## src/rtl/mem_port_arbiter.sv

```systemverilog
// Two-master arbiter for one memory-peripheral port: round-robin grants with a
// burst allowance, plus routing of the one-cycle registered response to its owner.
`ifndef ADDR_W
`define ADDR_W 32
`endif
`ifndef WORD_W
`define WORD_W 32
`endif
`ifndef MEM_COUNT_W
`define MEM_COUNT_W 3
`endif
`ifndef MEM_COUNT_NONE
`define MEM_COUNT_NONE 3'd0
`endif
`ifndef MEM_CODE_W
`define MEM_CODE_W 3
`endif
`ifndef MEM_CODE_READ
`define MEM_CODE_READ 3'd0
`endif
`ifndef MEM_CODE_WRITE
`define MEM_CODE_WRITE 3'd1
`endif
`ifndef MEM_CODE_MISALIGNED
`define MEM_CODE_MISALIGNED 3'd2
`endif
`ifndef MEM_CODE_INVALID
`define MEM_CODE_INVALID 3'd7
`endif

module mem_port_arbiter #(
  parameter int BURST_LEN = 1
) (
  input  logic                    clk,
  input  logic                    aresetn,
  input  logic [`ADDR_W-1:0]      i_m0_req_addr,
  input  logic [`MEM_COUNT_W-1:0] i_m0_req_count,
  input  logic                    i_m0_req_we,
  input  logic [`WORD_W-1:0]      i_m0_req_wr_data,
  input  logic [`ADDR_W-1:0]      i_m1_req_addr,
  input  logic [`MEM_COUNT_W-1:0] i_m1_req_count,
  input  logic                    i_m1_req_we,
  input  logic [`WORD_W-1:0]      i_m1_req_wr_data,
  output logic                    o_m0_grant,
  output logic                    o_m0_res_valid,
  output logic [`WORD_W-1:0]      o_m0_res_rd_data,
  output logic [`MEM_CODE_W-1:0]  o_m0_res_code,
  output logic                    o_m1_grant,
  output logic                    o_m1_res_valid,
  output logic [`WORD_W-1:0]      o_m1_res_rd_data,
  output logic [`MEM_CODE_W-1:0]  o_m1_res_code,
  output logic [`ADDR_W-1:0]      o_req_addr,
  output logic [`MEM_COUNT_W-1:0] o_req_count,
  output logic                    o_req_we,
  output logic [`WORD_W-1:0]      o_req_wr_data,
  input  logic [`WORD_W-1:0]      i_res_rd_data,
  input  logic [`MEM_CODE_W-1:0]  i_res_code
);

  localparam logic [3:0] BURST_MAX = 4'(BURST_LEN);

  logic       r_last_grant;
  logic [3:0] r_burst_cnt;
  logic       r_inflight_valid;
  logic       r_inflight_owner;

  logic w_req0;
  logic w_req1;
  logic w_gnt0;
  logic w_gnt1;
  logic w_any_gnt;

  assign w_req0 = (i_m0_req_count != `MEM_COUNT_NONE);
  assign w_req1 = (i_m1_req_count != `MEM_COUNT_NONE);

  // Under contention the previous winner keeps the port until its burst
  // allowance is used up, then the other master takes over.
  always_comb begin
    w_gnt0 = 1'b0;
    w_gnt1 = 1'b0;
    if (w_req0 && w_req1) begin
      if (r_burst_cnt < BURST_MAX) begin
        w_gnt0 = ~r_last_grant;
        w_gnt1 = r_last_grant;
      end else begin
        w_gnt0 = r_last_grant;
        w_gnt1 = ~r_last_grant;
      end
    end else begin
      w_gnt0 = w_req0;
      w_gnt1 = w_req1;
    end
  end

  assign w_any_gnt  = w_gnt0 | w_gnt1;
  assign o_m0_grant = w_gnt0;
  assign o_m1_grant = w_gnt1;

  always_comb begin
    o_req_addr    = '0;
    o_req_count   = `MEM_COUNT_NONE;
    o_req_we      = 1'b0;
    o_req_wr_data = '0;
    if (w_gnt0) begin
      o_req_addr    = i_m0_req_addr;
      o_req_count   = i_m0_req_count;
      o_req_we      = i_m0_req_we;
      o_req_wr_data = i_m0_req_wr_data;
    end else if (w_gnt1) begin
      o_req_addr    = i_m1_req_addr;
      o_req_count   = i_m1_req_count;
      o_req_we      = i_m1_req_we;
      o_req_wr_data = i_m1_req_wr_data;
    end
  end

  // Reset leaves last_grant on m1 with a spent burst so m0 wins first contention.
  always_ff @(posedge clk or negedge aresetn) begin
    if (!aresetn) begin
      r_last_grant     <= 1'b1;
      r_burst_cnt      <= BURST_MAX;
      r_inflight_valid <= 1'b0;
      r_inflight_owner <= 1'b0;
    end else if (w_any_gnt) begin
      r_inflight_valid <= 1'b1;
      r_inflight_owner <= w_gnt1;
      if (w_gnt1 == r_last_grant) begin
        if (r_burst_cnt < BURST_MAX) begin
          r_burst_cnt <= r_burst_cnt + 4'd1;
        end
      end else begin
        r_last_grant <= w_gnt1;
        r_burst_cnt  <= 4'd1;
      end
    end else begin
      r_inflight_valid <= 1'b0;
    end
  end

  assign o_m0_res_valid   = r_inflight_valid && !r_inflight_owner;
  assign o_m1_res_valid   = r_inflight_valid && r_inflight_owner;
  assign o_m0_res_rd_data = o_m0_res_valid ? i_res_rd_data : '0;
  assign o_m1_res_rd_data = o_m1_res_valid ? i_res_rd_data : '0;
  assign o_m0_res_code    = o_m0_res_valid ? i_res_code : `MEM_CODE_INVALID;
  assign o_m1_res_code    = o_m1_res_valid ? i_res_code : `MEM_CODE_INVALID;

endmodule

```

## config.mk

```make
export PLATFORM = asap7
export DESIGN_NAME = mem_port_arbiter
export DESIGN_NICKNAME = d
export VERILOG_FILES = /design/src/rtl/mem_port_arbiter.sv
export SDC_FILE = /design/constraint.sdc
export NUM_CORES = 1
export LEC_CHECK = 0
export BUFFER_PORTS_ARGS = -buffer_cell BUFx2_ASAP7_75t_R
export CORE_MARGIN = 1
export CORE_UTILIZATION = 30
export CORNER = WC
export DETAILED_ROUTE_END_ITERATION = 8
export PLACE_DENSITY_LB_ADDON = 0.15
export SKIP_LAST_GASP = 1
export SYNTH_ARGS = -nofsm -noshare
export SYNTH_HDL_FRONTEND = slang
export SYNTH_SLANG_ARGS = --single-unit
```

## constraint.sdc

```tcl
# times in ps, capacitances in fF
create_clock -name clk -period 356 [get_ports clk]
set_clock_uncertainty 10 [all_clocks]
set_input_delay 17.8 -clock clk [delete_from_list [all_inputs] [get_ports clk]]
set_output_delay 17.8 -clock clk [all_outputs]
set_load 10 [all_outputs]
```

==> flow_results.org, run 1 <==
** Job
- Number of maximum-capacitance violations :: 0

** Routing
- The first routing iteration left 114 violations.
- The routed layout has 4271 vias.
- In the final routing, the length of wire on M2 measures 467 um.
- Number of nets with antenna violations after routing :: 0
- TritonRoute pass-1 iters :: 4
- M3 Wirelength :: 764 um
- DRC viols :: 0
- WL final :: 1690 um
- In this run the top signal layer used is M5.
- Mean routed wirelength per cell :: between 2 and 3 um
- Routed wire length on M4 :: 297 um
- Routed via count divided by cell count :: around 7

** Clock network
- Clock transition at the register clock pins on the worst setup and hold paths after CTS :: between 20 and 25 ps
- The number of clock buffers added by TritonCTS is 3.
- The cell sitting at the root of the clock tree is a BUFx2_ASAP7_75t_R.
- CTS Buffer Depth :: 2
- TritonCTS built the clock tree.
- Insertion delay of the later-clocked pin in the worst-skew pair :: 56 ps
- Number of H-tree branching levels :: 1
- The tree built by TritonCTS fans out to 7 sinks.

** Synthesis
- Number of distinct standard cells referenced by the synthesized netlist :: 23
- Netlist Area Pre-Place :: 27.6 um2
- Cell count after synthesis :: about 270
- Yosys warns :: 1
- Post-synthesis area per instance :: 0.102 um2
- After synthesis, flip-flops and latches occupy 9.60% of the total area.
- Counting flops and latches in the post-synthesis netlist gives 7.

** STA
- The smallest clock period supported by the final layout is computed as 468 ps.
- Worst slew margin :: 69.2%
- The number of max-slew violations in the final report was 0.
- Setup violations remaining at the end of the flow were counted as 135.
- Final critical-path share of the clock period :: 131%
- At the pin with the least slew margin, the transition time is 98.5 ps.
- Unrepaired setup endpoints after global routing :: true
- Timing-limited maximum frequency :: 2140 MHz
- Fin worst setup slack :: -112 ps
- Final hold violations :: 0

** Cells and area
- The sequential cells in the finished layout cover a total of between 2 and 3 um2.
- Final standard cell area without fillers :: 64.1 um2
- Multi-input combinational cell area :: 18.5 um2
- Final net count :: 724
- Area grow syn2layout :: 132%
- Most used cells in the layout excluding fill and tap cells :: BUFx2_ASAP7_75t_R (195), BUFx3_ASAP7_75t_R (68), AO32x1_ASAP7_75t_R (65)
- Cells with a size suffix above 1 make up 76.2% of the layout.
- The layout has 409 filler cells.
- The count of cells in the finished layout, fillers not included, comes to 620.
- The number of antenna diodes in the final layout is 0.
- Leading cell type in the layout, fill and taps excluded :: BUFx2_ASAP7_75t_R

** GRT
- Via count of the first global-routing pass :: 4026
- Maximum number of pins on one net before global-route repair :: a little over 40
- For this run the aggregate overflow at the end of global routing stands at 0.
- Global-route wire length before repair :: around 2200 um
- Tot GR Track Use :: around an eighth

** Die
- Chip width :: 11.6 um
- Row count :: 35
- Die area :: 134 um2
- Placeable core region :: 90.3 um2
- The initial utilization of the core area, before any placement, comes to 30.6%.
- Boundary pin count :: about 320
- Vertical die dimension :: 11.6 um

** Placed design
- Counting tap cells, the placed design contains a total of 591 instances.
- At the placement stage, the worst setup path has a slack of -59.3 ps.
- The placed instances occupy a cell area of 47.4 um2.
- The congestion estimate from routability-driven global placement came to 0.584.
- During placement, the flow inserted port buffers numbering between 300 and 400.
- Total half-perimeter wirelength after legalization and detailed placement :: about 1100 um

** Pwr
- Max rail drop VDD :: 0.00373 V
- In this run the power density over the cells is 9240 nW/um2.
- Net switching share of the total power :: 57.2%
- Per report_power, the combinational group accounts for 94.7% of the total.
- Net load switching power :: roughly 0.34 mW
- Part of the power in the clock network :: 2.6%
- Of the total power, registers draw 2.6%.
- Internal Dissipation :: 0.252 mW
- Leakage power summed over all cells :: about 1100 nW

** Hold path
- Classification of the worst-slack hold path :: primary input to asynchronous set/reset pin

** Worst setup path
- At the worst endpoint, the required time is 328 ps.
- Startpoint class of the critical path :: flip-flop
- Arrival time at the worst endpoint :: between 400 and 500 ps
- Worst setup path category :: flip-flop to primary output
- Type of destination of the critical path :: primary output
- Critical path peak fanout :: 21

** Outcome
- Failing checks :: negative setup slack
- The run finished, with violations left.
[routing by layer]
metal  vias to the layer above  global-route usage, %
M1                        1508                      -
M2                        2081                   23.2
M3                         511                   25.4
M4                         171                   7.86
M5                           0                   6.83
M6                           0                      0
M7                           -                      0
[through the flow]
| stage | setup TNS (ps) | hold slack (ps) | util [%] | power (mW) |
|---|---|---|---|---|
| final | -8321 | 16.7 | 71.0 | 0.593 |
| after global routing | -9805 | 19.3 | 71.0 | 0.603 |
| after CTS | -8045 | 17.6 | 64.7 | 0.546 |
| after detailed placement | -3714 | 10.7 | 52.5 | 0.444 |
| after global placement | -3446 | 9.95 | 52.5 | 0.444 |
| after floorplan | -3324 | -35.0 | - | 0.419 |
[sequential cells by signal, summed over array words and instances, names as in the netlist]
signal / flops
r_burst_cnt: 4
r_last_grant: 1
r_inflight_owner: 1
r_inflight_valid: 1
[power by group through the flow]
stage / clock, mW / sequential (mW) / combinational, mW
floorplan: 0 / 0.0164 / 0.403
global placement: 0 / 0.0159 / 0.428
detailed placement: 0 / 0.0159 / 0.428
CTS: 0.0156 / 0.0155 / 0.514
global route: 0.0167 / 0.0155 / 0.571
finish: 0.0156 / 0.0155 / 0.561
[synth_stat cells, drive strengths merged]
master / n / area, um2
AND2: 33 / 2.89
AND3: 32 / 2.80
AND4: 1 / 0.117
AO21: 1 / 0.0875
AO22: 3 / 0.394
AO32: 65 / 7.58
AOI21: 1 / 0.117
AOI22: 1 / 0.146
BUF: 98 / 8.34
DFFASRHQN: 7 / 2.65
INV: 4 / 0.175
NAND2: 3 / 0.262
NOR2: 5 / 0.437
OA21: 2 / 0.204
OAI21: 2 / 0.233
OR2: 5 / 0.437
OR3: 5 / 0.437
OR4: 1 / 0.102
TIEHI: 1 / 0.0437
XNOR2: 1 / 0.175
[layout make-up]
type	count	area share, %
repair buffers	367	62.6
multi-input cells	161	28.8
flip-flops and latches	7	4.14
well taps	70	3.18
tie cells	7	0.477
clock buffers	4	0.455
inverters	4	0.318
[critical path, cell delays in order, from the launching register on]
cell and delay (ps):
DFFASRHQNx1_ASAP7_75t_R 88, AND4x2_ASAP7_75t_R 62, XNOR2x1_ASAP7_75t_R 42, AOI21x1_ASAP7_75t_R 39
BUFx6f_ASAP7_75t_R 47, AO32x1_ASAP7_75t_R 54, BUFx3_ASAP7_75t_R 48
[kinds of logic after synthesis]
logic type | after synthesis | synth area share (%)
AO/OA/AOI/OAI | 75 | 31.7
flip-flops | 7 | 9.60
other | 1 | 0.158
AND/OR/NAND/NOR | 85 | 27.1
buffers and inverters | 102 | 30.8
XOR/XNOR | 1 | 0.633
[timing repair]
item,in CTS,in global routing
hold buffers,3,0
gates cloned,10,1
setup buffers,7,6
endpoints found under the setup margin,141,141
resized for setup,293,113
hold endpoints to repair,7,0
pin swaps,11,7
[path summary, 6_finish.rpt]
kind                                         from               end  slack [ps]  depth (start not counted)
min in group clk                i_m0_req_count[1]    r_burst_cnt[2]          27                          4
worst min register to register     r_burst_cnt[0]    r_burst_cnt[0]          91                          2
worst max-delay path               r_burst_cnt[2]    o_req_addr[27]        -112                          6
max in group asynchronous                 aresetn    r_burst_cnt[0]         276                          4
worst max register to register     r_burst_cnt[2]  r_inflight_owner          12                          6
worst min-delay path                      aresetn  r_inflight_owner          17                          4
Power figures use the tool's default switching activity.
==> run 2: changes to the inputs <==
--- a/config.mk
+++ b/config.mk
@@ -17 +17,2 @@
 export SYNTH_SLANG_ARGS = --single-unit
+export TNS_END_PERCENT = 100
--- a/constraint.sdc
+++ b/constraint.sdc
@@ -5,2 +5,2 @@
 set_output_delay 17.8 -clock clk [all_outputs]
-set_load 10 [all_outputs]
+set_load 5 [all_outputs]
==> run 2 against run 1 <==
Net effect:
- the flow still finishes with violations (negative setup slack)
- final cell count fell by 0.97%
- worst hold slack better by 1.2 ps
- global-route usage down 1.8 points
- maximum frequency rose by 0.37%
- utilization is 9.1 points lower
- power decreased by 32%
- sequential power rose by 5%
- critical path depth stayed put
- register-to-register slack got worse by 2 ps
- via count shrank 1.9%
- setup slack better by 1.7 ps
- non-clock buffer count shrank 6
- critical path type unchanged
==> flow_results.org, run 2 (synthesized netlist as in run 1, its figures left out) <==
** Outcome
- Status :: complete, but fails checks
- Failing checks :: negative setup slack

** Die
- Die area :: 134 um2
- The floorplan has 35 rows.
- 315 I/O pins were placed.
- For this configuration, the core starts out at a cell density of a little under a third.
- In this run the horizontal extent of the chip is between 10 and 15 um.
- Vertical die dimension :: between 10 and 15 um
- In this run the standard cell core region covers between 90 and 100 um2.

** Worst setup path
- Arrival time at the worst endpoint :: 438 ps
- Counting buffers and inverters, the worst setup path is 6 cells deep.
- Along the worst path, the maximum fanout reaches 43.
- Start point of the critical path :: r_burst_cnt[1]
- Data on the critical path is required at its endpoint by between 300 and 400 ps.
- Standard cell with the maximum stage delay on the critical path :: DFFASRHQNx1_ASAP7_75t_R
- Endpoint of the most critical register-to-register path :: r_inflight_owner
- Startpoint class of the critical path :: flip-flop
- In this design, the stage delay of the slowest critical-path cell is 87 ps.
- Cell breakdown of the critical path :: AND4x2 -> XNOR2x1 -> AOI21x1 -> BUFx10 -> AO32x1 -> BUFx2
- Worst Reg-to-Reg Cells :: 6
- In this design, the largest share of critical-path delay is due to buffers and inverters.
- The worst register-to-register path begins at r_burst_cnt[1].
- Worst setup path category :: flip-flop to primary output
- Type of destination of the critical path :: primary output
- Setup slack on the worst reg-to-reg path comes out at 10 ps.
- Worst setup path endpoint :: o_req_addr[27]
- Together, buffers and inverters on the worst path number 2.

** Routing
- Number of nets with antenna violations after routing :: 0
- Wire segments on M4 add up to 251 um in the final route.
- After detailed routing, no signal wire sits above M5.
- After detailed routing, the number of remaining DRC violations is 0.
- Dividing the detail-routed wire length by the instance count gives approximately 2.4 um.
- For this block, the initial DRC count from the detailed router was 117.
- The detailed router put a total of 434 um of wire on M2.
- M3 Wirelength :: 652 um
- Routed via count divided by cell count :: between 6 and 7
- WL final :: 1470 um
- Number of vias after detailed routing :: ~4200
- The pre-antenna-repair detailed-routing pass consisted of 4 iterations.

** STA
- Setup violations remaining at the end of the flow were counted as 104.
- Least-Margin Pin Slew :: around 86 ps
- Timing-limited maximum frequency :: 2150 MHz
- The worst path uses 131% of the clock period.
- Worst slew margin :: between 70% and 80%
- The number of endpoints with negative hold slack in the final report was 0.
- After layout, the worst setup slack is -110 ps.
- Unrepaired setup endpoints after global routing :: true
- Final hold analysis gives a worst-case slack of 17.9 ps.
- Subtracting the final worst setup slack from the clock period gives approximately 470 ps.
- In the final timing run, aggregate negative setup slack is -7070 ps.
- Count of final max-slew check failures :: 0

** Cells and area
- Leading cell type in the layout, fill and taps excluded :: BUFx2_ASAP7_75t_R
- The number of antenna diodes in the final layout is 0.
- Once layout is complete, the cells apart from fillers number just over 600.
- Max reg flops :: 4
- Final standard cell area without fillers :: 55.9 um2
- Largest register by flop count :: r_burst_cnt
- In the layout the commonest cells are BUFx2_ASAP7_75t_R (254), AO32x1_ASAP7_75t_R (65), BUFx6f_ASAP7_75t_R (54).
- Final net count :: 718
- Area grow syn2layout :: 102%
- Ratio of cells with drive above 1 in the final layout :: 75.7%
- Cells fill 61.9% of the core in the end.

** Clock network
- TritonCTS built the clock tree.
- In this run the deepest clock path goes through 2 buffers.
- Insertion delay of the later-clocked pin in the worst-skew pair :: 55 ps
- After clock tree synthesis, the clock-pin slew on the worst setup and hold paths is ~23 ps.
- CTS built an H-tree with a depth of 1.
- The number of clock buffers added by TritonCTS is 3.
- Root buffer cell :: BUFx2_ASAP7_75t_R
- The tree built by TritonCTS fans out to 7 sinks.

** GRT
- The via count of the first global-routing pass is 3705.
- The first global-routing pass estimated 1940 um of wire.
- Tot GR Track Use :: 11.0%
- Leftover overflow at the end of global routing :: 0
- Entering global routing, the biggest net connects 44 pins.

** Pwr
- Max rail drop VDD :: 0.00265 V
- The analysis attributes to cell leakage a power of 810 nW.
- Pwr/cell area :: 7230 nW/um2
- Total Power Consumption :: 0.405 mW

** Job
- Number of maximum-capacitance violations :: 0

** Placed design
- Total half-perimeter wirelength after legalization and detailed placement :: approximately 1100 um
- GPL Wtd Cong :: ~0.59
- Cells after DPL :: slightly below 600
- Post-placement setup slack :: -44.4 ps
- The placed instances occupy a cell area of 46.9 um2.
- Input and output buffers added on the ports amount to 314.

** Hold path
- The min-delay analysis places its worst path in the category primary input to asynchronous set/reset pin.
run 2: cell types whose count changed in the layout (fill, tap and decap cells not counted), sizes merged:
cell	previous run	this run
BUF	371	365
run 2: worst min-delay path by stage:
stage / start / to / cells past startpoint
after global routing: aresetn / r_inflight_owner / 4
after detailed placement: aresetn / r_burst_cnt[1] / 1
after floorplan: aresetn / r_burst_cnt[0] / 0
after CTS: aresetn / r_inflight_owner / 4
final: aresetn / r_inflight_owner / 4
after global placement: aresetn / r_burst_cnt[1] / 1
run 2: layer usage:
| metal | global-route usage, % | vias to the layer above |
|---|---|---|
| M5 | 5.51 | 0 |
| M7 | 0 | - |
| M4 | 5.38 | 151 |
| M6 | 0 | 0 |
| M2 | 22.4 | 2031 |
| M1 | - | 1497 |
| M3 | 20.9 | 510 |
run 2: final cells by class:
class | count | area, um2
clock buffer | 4 | 0.292
fill | 467 | 34.4
inverter | 4 | 0.219
multi-input combinational | 161 | 18.6
sequential | 7 | 2.65
tap | 70 | 2.04
tie | 7 | 0.306
timing repair buffer | 361 | 31.8
run 2: tightest hold or removal path, cell delays in order:
cell and delay (ps):
BUFx2_ASAP7_75t_R 19, BUFx2_ASAP7_75t_R 23, BUFx2_ASAP7_75t_R 23, BUFx2_ASAP7_75t_R 40
run 2: power breakdown:
group / internal, mW / leakage, nW / total (mW) / switching (mW)
Sequential: 0.0148 / 16.5 / 0.0162 / 0.00146
Clock: 0.00877 / 3.77 / 0.0153 / 0.00651
Combinational: 0.173 / 790 / 0.373 / 0.199
run 2: what timing repair did:
action                     4_1_cts  5_1_grt
hold buffers                     3        0
setup endpoints to repair      132      137
hold endpoints to repair         7        0
setup buffers                    5        5
pin swaps                        2       47
gates cloned                     6        6
resized for setup               58      180
==> run 3: changes to the inputs <==
- SETUP_SLACK_MARGIN: default -> 5.0
==> run 3 against run 2 <==
Net effect:
- the run still ends with negative setup slack unresolved
- largest cell class unchanged
- critical path type unchanged
- first-iteration DRC count is 10% higher
- worst hold slack worse by 0.43 ps
- wire length is 3.1% higher
==> flow_results.org, run 3 (synthesized netlist as in run 1, its figures left out) <==
** Cells and area
- Max reg flops :: 4
- Of the cells placed in the final design, the portion with a size suffix greater than 1 is around 76%.
- Summing all multi-input logic gate instances after layout gives between 15 and 20 um2.
- Leaving out fill and tap cells, the most frequent cell in the layout is BUFx2_ASAP7_75t_R.
- Compared with the post-synthesis result, the final layout area differs by 105%.
- Final standard cell area without fillers :: 56.6 um2
- Final net count :: between 700 and 800
- Final cell count without fillers :: roughly 620
- Number of inserted filler cells in the final layout :: 453
- Diodes inserted :: 0
- Utilization after layout :: 62.7%
- Registers take 2.65 um2.
- Largest register by flop count :: r_burst_cnt
- Most used cells in the layout excluding fill and tap cells :: BUFx2_ASAP7_75t_R (249), AO32x1_ASAP7_75t_R (65), BUFx6f_ASAP7_75t_R (58)

** Die
- Measured along the y axis, the die boundary spans 11.6 um.
- Chip width :: 11.6 um
- The core region is 90.3 um2.
- In this run the count of I/O pins placed on the die edge is 315.
- Die area :: ~130 um2
- Effective utilization at floorplan :: 30.6%
- Row count :: 35

** Routing
- DRC viols :: 0
- Using the TritonRoute via totals, the vias-per-cell ratio works out to 6.88.
- TritonRoute pass-1 iters :: 4
- For this block, the initial DRC count from the detailed router was 129.
- Once detail routing completed, the nets flagged for antenna violations numbered 0.
- Number of vias after detailed routing :: 4231
- WL final :: between 1500 and 2000 um
- After detailed routing, the average wire length per cell comes to 2.46 um.

** STA
- Fin worst setup slack :: -111 ps
- For the pin with the worst max-slew slack, the measured transition is 65.8 ps.
- The number of endpoints with negative hold slack in the final report came to 0.
- Total of endpoints with negative setup slack in the final report :: 102
- The number of max-slew violations in the final report came to 0.
- Timing would allow up to 2140 MHz.
- Setup repair after global routing could not meet its margin everywhere.
- The tightest hold path in the finished design has a slack of 17.4 ps.
- In this run the tightest slew margin relative to its limit is 79.4%.
- Final critical-path share of the clock period :: 131%
- Fin crit period :: 467 ps

** Worst setup path
- The setup check on the worst reg-to-reg path leaves a slack of ~9.6 ps.
- STA classifies the critical path startpoint as a flip-flop.
- In this run the worst path has a maximum fanout of 43.
- STA classifies the critical path endpoint as a primary output.
- Top cell family by delay on the critical path :: buffers and inverters
- Number of buffers and inverters on the critical path :: 2
- Data on the critical path arrives at its endpoint at 439 ps.
- The startpoint identified for the worst register-to-register timing path is r_burst_cnt[1].
- On the critical path, the stage with the largest delay is an instance of DFFASRHQNx1_ASAP7_75t_R.
- The setup path with the least slack is of type flip-flop to primary output.
- Worst path required time :: 328 ps
- CP peak stage delay :: 87 ps
- In this run the critical register-to-register path is captured at r_inflight_owner.
- Worst Reg-to-Reg Cells :: 6
- The critical path goes through AND4x2 -> XNOR2x1 -> AOI21x1 -> BUFx10 -> AO32x1 -> BUFx2.

** Clock network
- Root buffer cell :: BUFx2_ASAP7_75t_R
- CTS Buffer Depth :: 2
- Clock-pin slew was measured on the worst setup and hold paths at 22 ps.
- CTS tree :: built
- Insertion delay of the later-clocked pin in the worst-skew pair :: 55 ps
- Clock tree synthesis inserted a total of 3 buffers.
- In this run the number of H-tree levels came out at 1.
- CTS saw 7 sinks.

** Job
- Across the run, the number of max-cap violations was 0.

** Placed design
- At the end of routability-driven placement, the weighted congestion stood at 0.588.
- In this run, placement finished with an instance count of 586.
- Port Buffer Count :: 314
- After legalization and detailed placement, the total HPWL measured 1100 um.
- Prior to clock tree synthesis, the placed netlist has a worst setup slack of -44.4 ps.
- Cell area reported after detailed placement :: 46.9 um2

** GRT
- In the global route stage, overall resource usage came out at 11.3%.
- The total overflow left after global routing is 0.
- The via count of the first global-routing pass was 3813.
- Entering global routing, the biggest net connects 44 pins.
- Global-route wire length before repair :: just under 2000 um

** Pwr
- Dividing total power by cell area gives a power density of 7210 nW/um2.
- Leakage power summed over all cells :: 833 nW
- VDD sags by at most 0.00256 V.

** Outcome
- The run finished, with violations left.
- Failing checks :: negative setup slack

** Hold path
- Classification of the worst-slack hold path :: primary input to asynchronous set/reset pin
[run 3: stage by stage]
step                setup TNS (ps)  total power, mW
detailed placement           -2498            0.320
global placement             -2406            0.320
CTS                          -7119            0.368
finish                       -7112            0.408
global route                 -8651            0.420
floorplan                    -2896            0.265
[run 3: worst min-delay path, delay by kind of cell]
kind                   cells  cell delay, ps
buffers and inverters      4             104
[run 3: worst max-delay path by stage]
stage	startpoint	end	slack [ps]	cells past startpoint
detailed placement	r_burst_cnt[1]	o_req_addr[25]	-44	6
finish	r_burst_cnt[1]	o_req_addr[18]	-111	6
CTS	r_burst_cnt[1]	o_req_addr[4]	-103	6
floorplan	r_burst_cnt[1]	o_req_addr[15]	-50	7
global placement	r_burst_cnt[0]	o_req_addr[25]	-42	6
global route	r_burst_cnt[1]	o_req_addr[18]	-123	6
[run 3: area by class of cell]
type | instances | area share, %
inverter | 4 | 0.438
sequential | 7 | 4.69
timing repair buffer | 362 | 57.4
tie | 7 | 0.541
multi-input combinational | 161 | 32.8
clock buffer | 4 | 0.515
tap | 70 | 3.60
[run 3: where the power goes]
group / switching, mW / total [mW] / internal, mW
sequential: 0.00108 / 0.0158 / 0.0147
combinational: 0.201 / 0.377 / 0.176
clock: 0.00650 / 0.0153 / 0.00877
[run 3: per-layer routing]
metal	GRT usage (%)	wire (um)
M7	0	0
M6	0	0
M5	6.03	162
M4	5.82	241
M3	21.6	655
M2	21.9	453
[run 3: repair_timing]
| action | in CTS | in global routing |
|---|---|---|
| gates resized for setup | 118 | 134 |
| hold endpoints to repair | 7 | 0 |
| pin swaps | 2 | 38 |
| gates cloned | 7 | 4 |
| setup endpoints to repair | 134 | 141 |
| setup buffers | 7 | 6 |
| hold buffers | 3 | 0 |
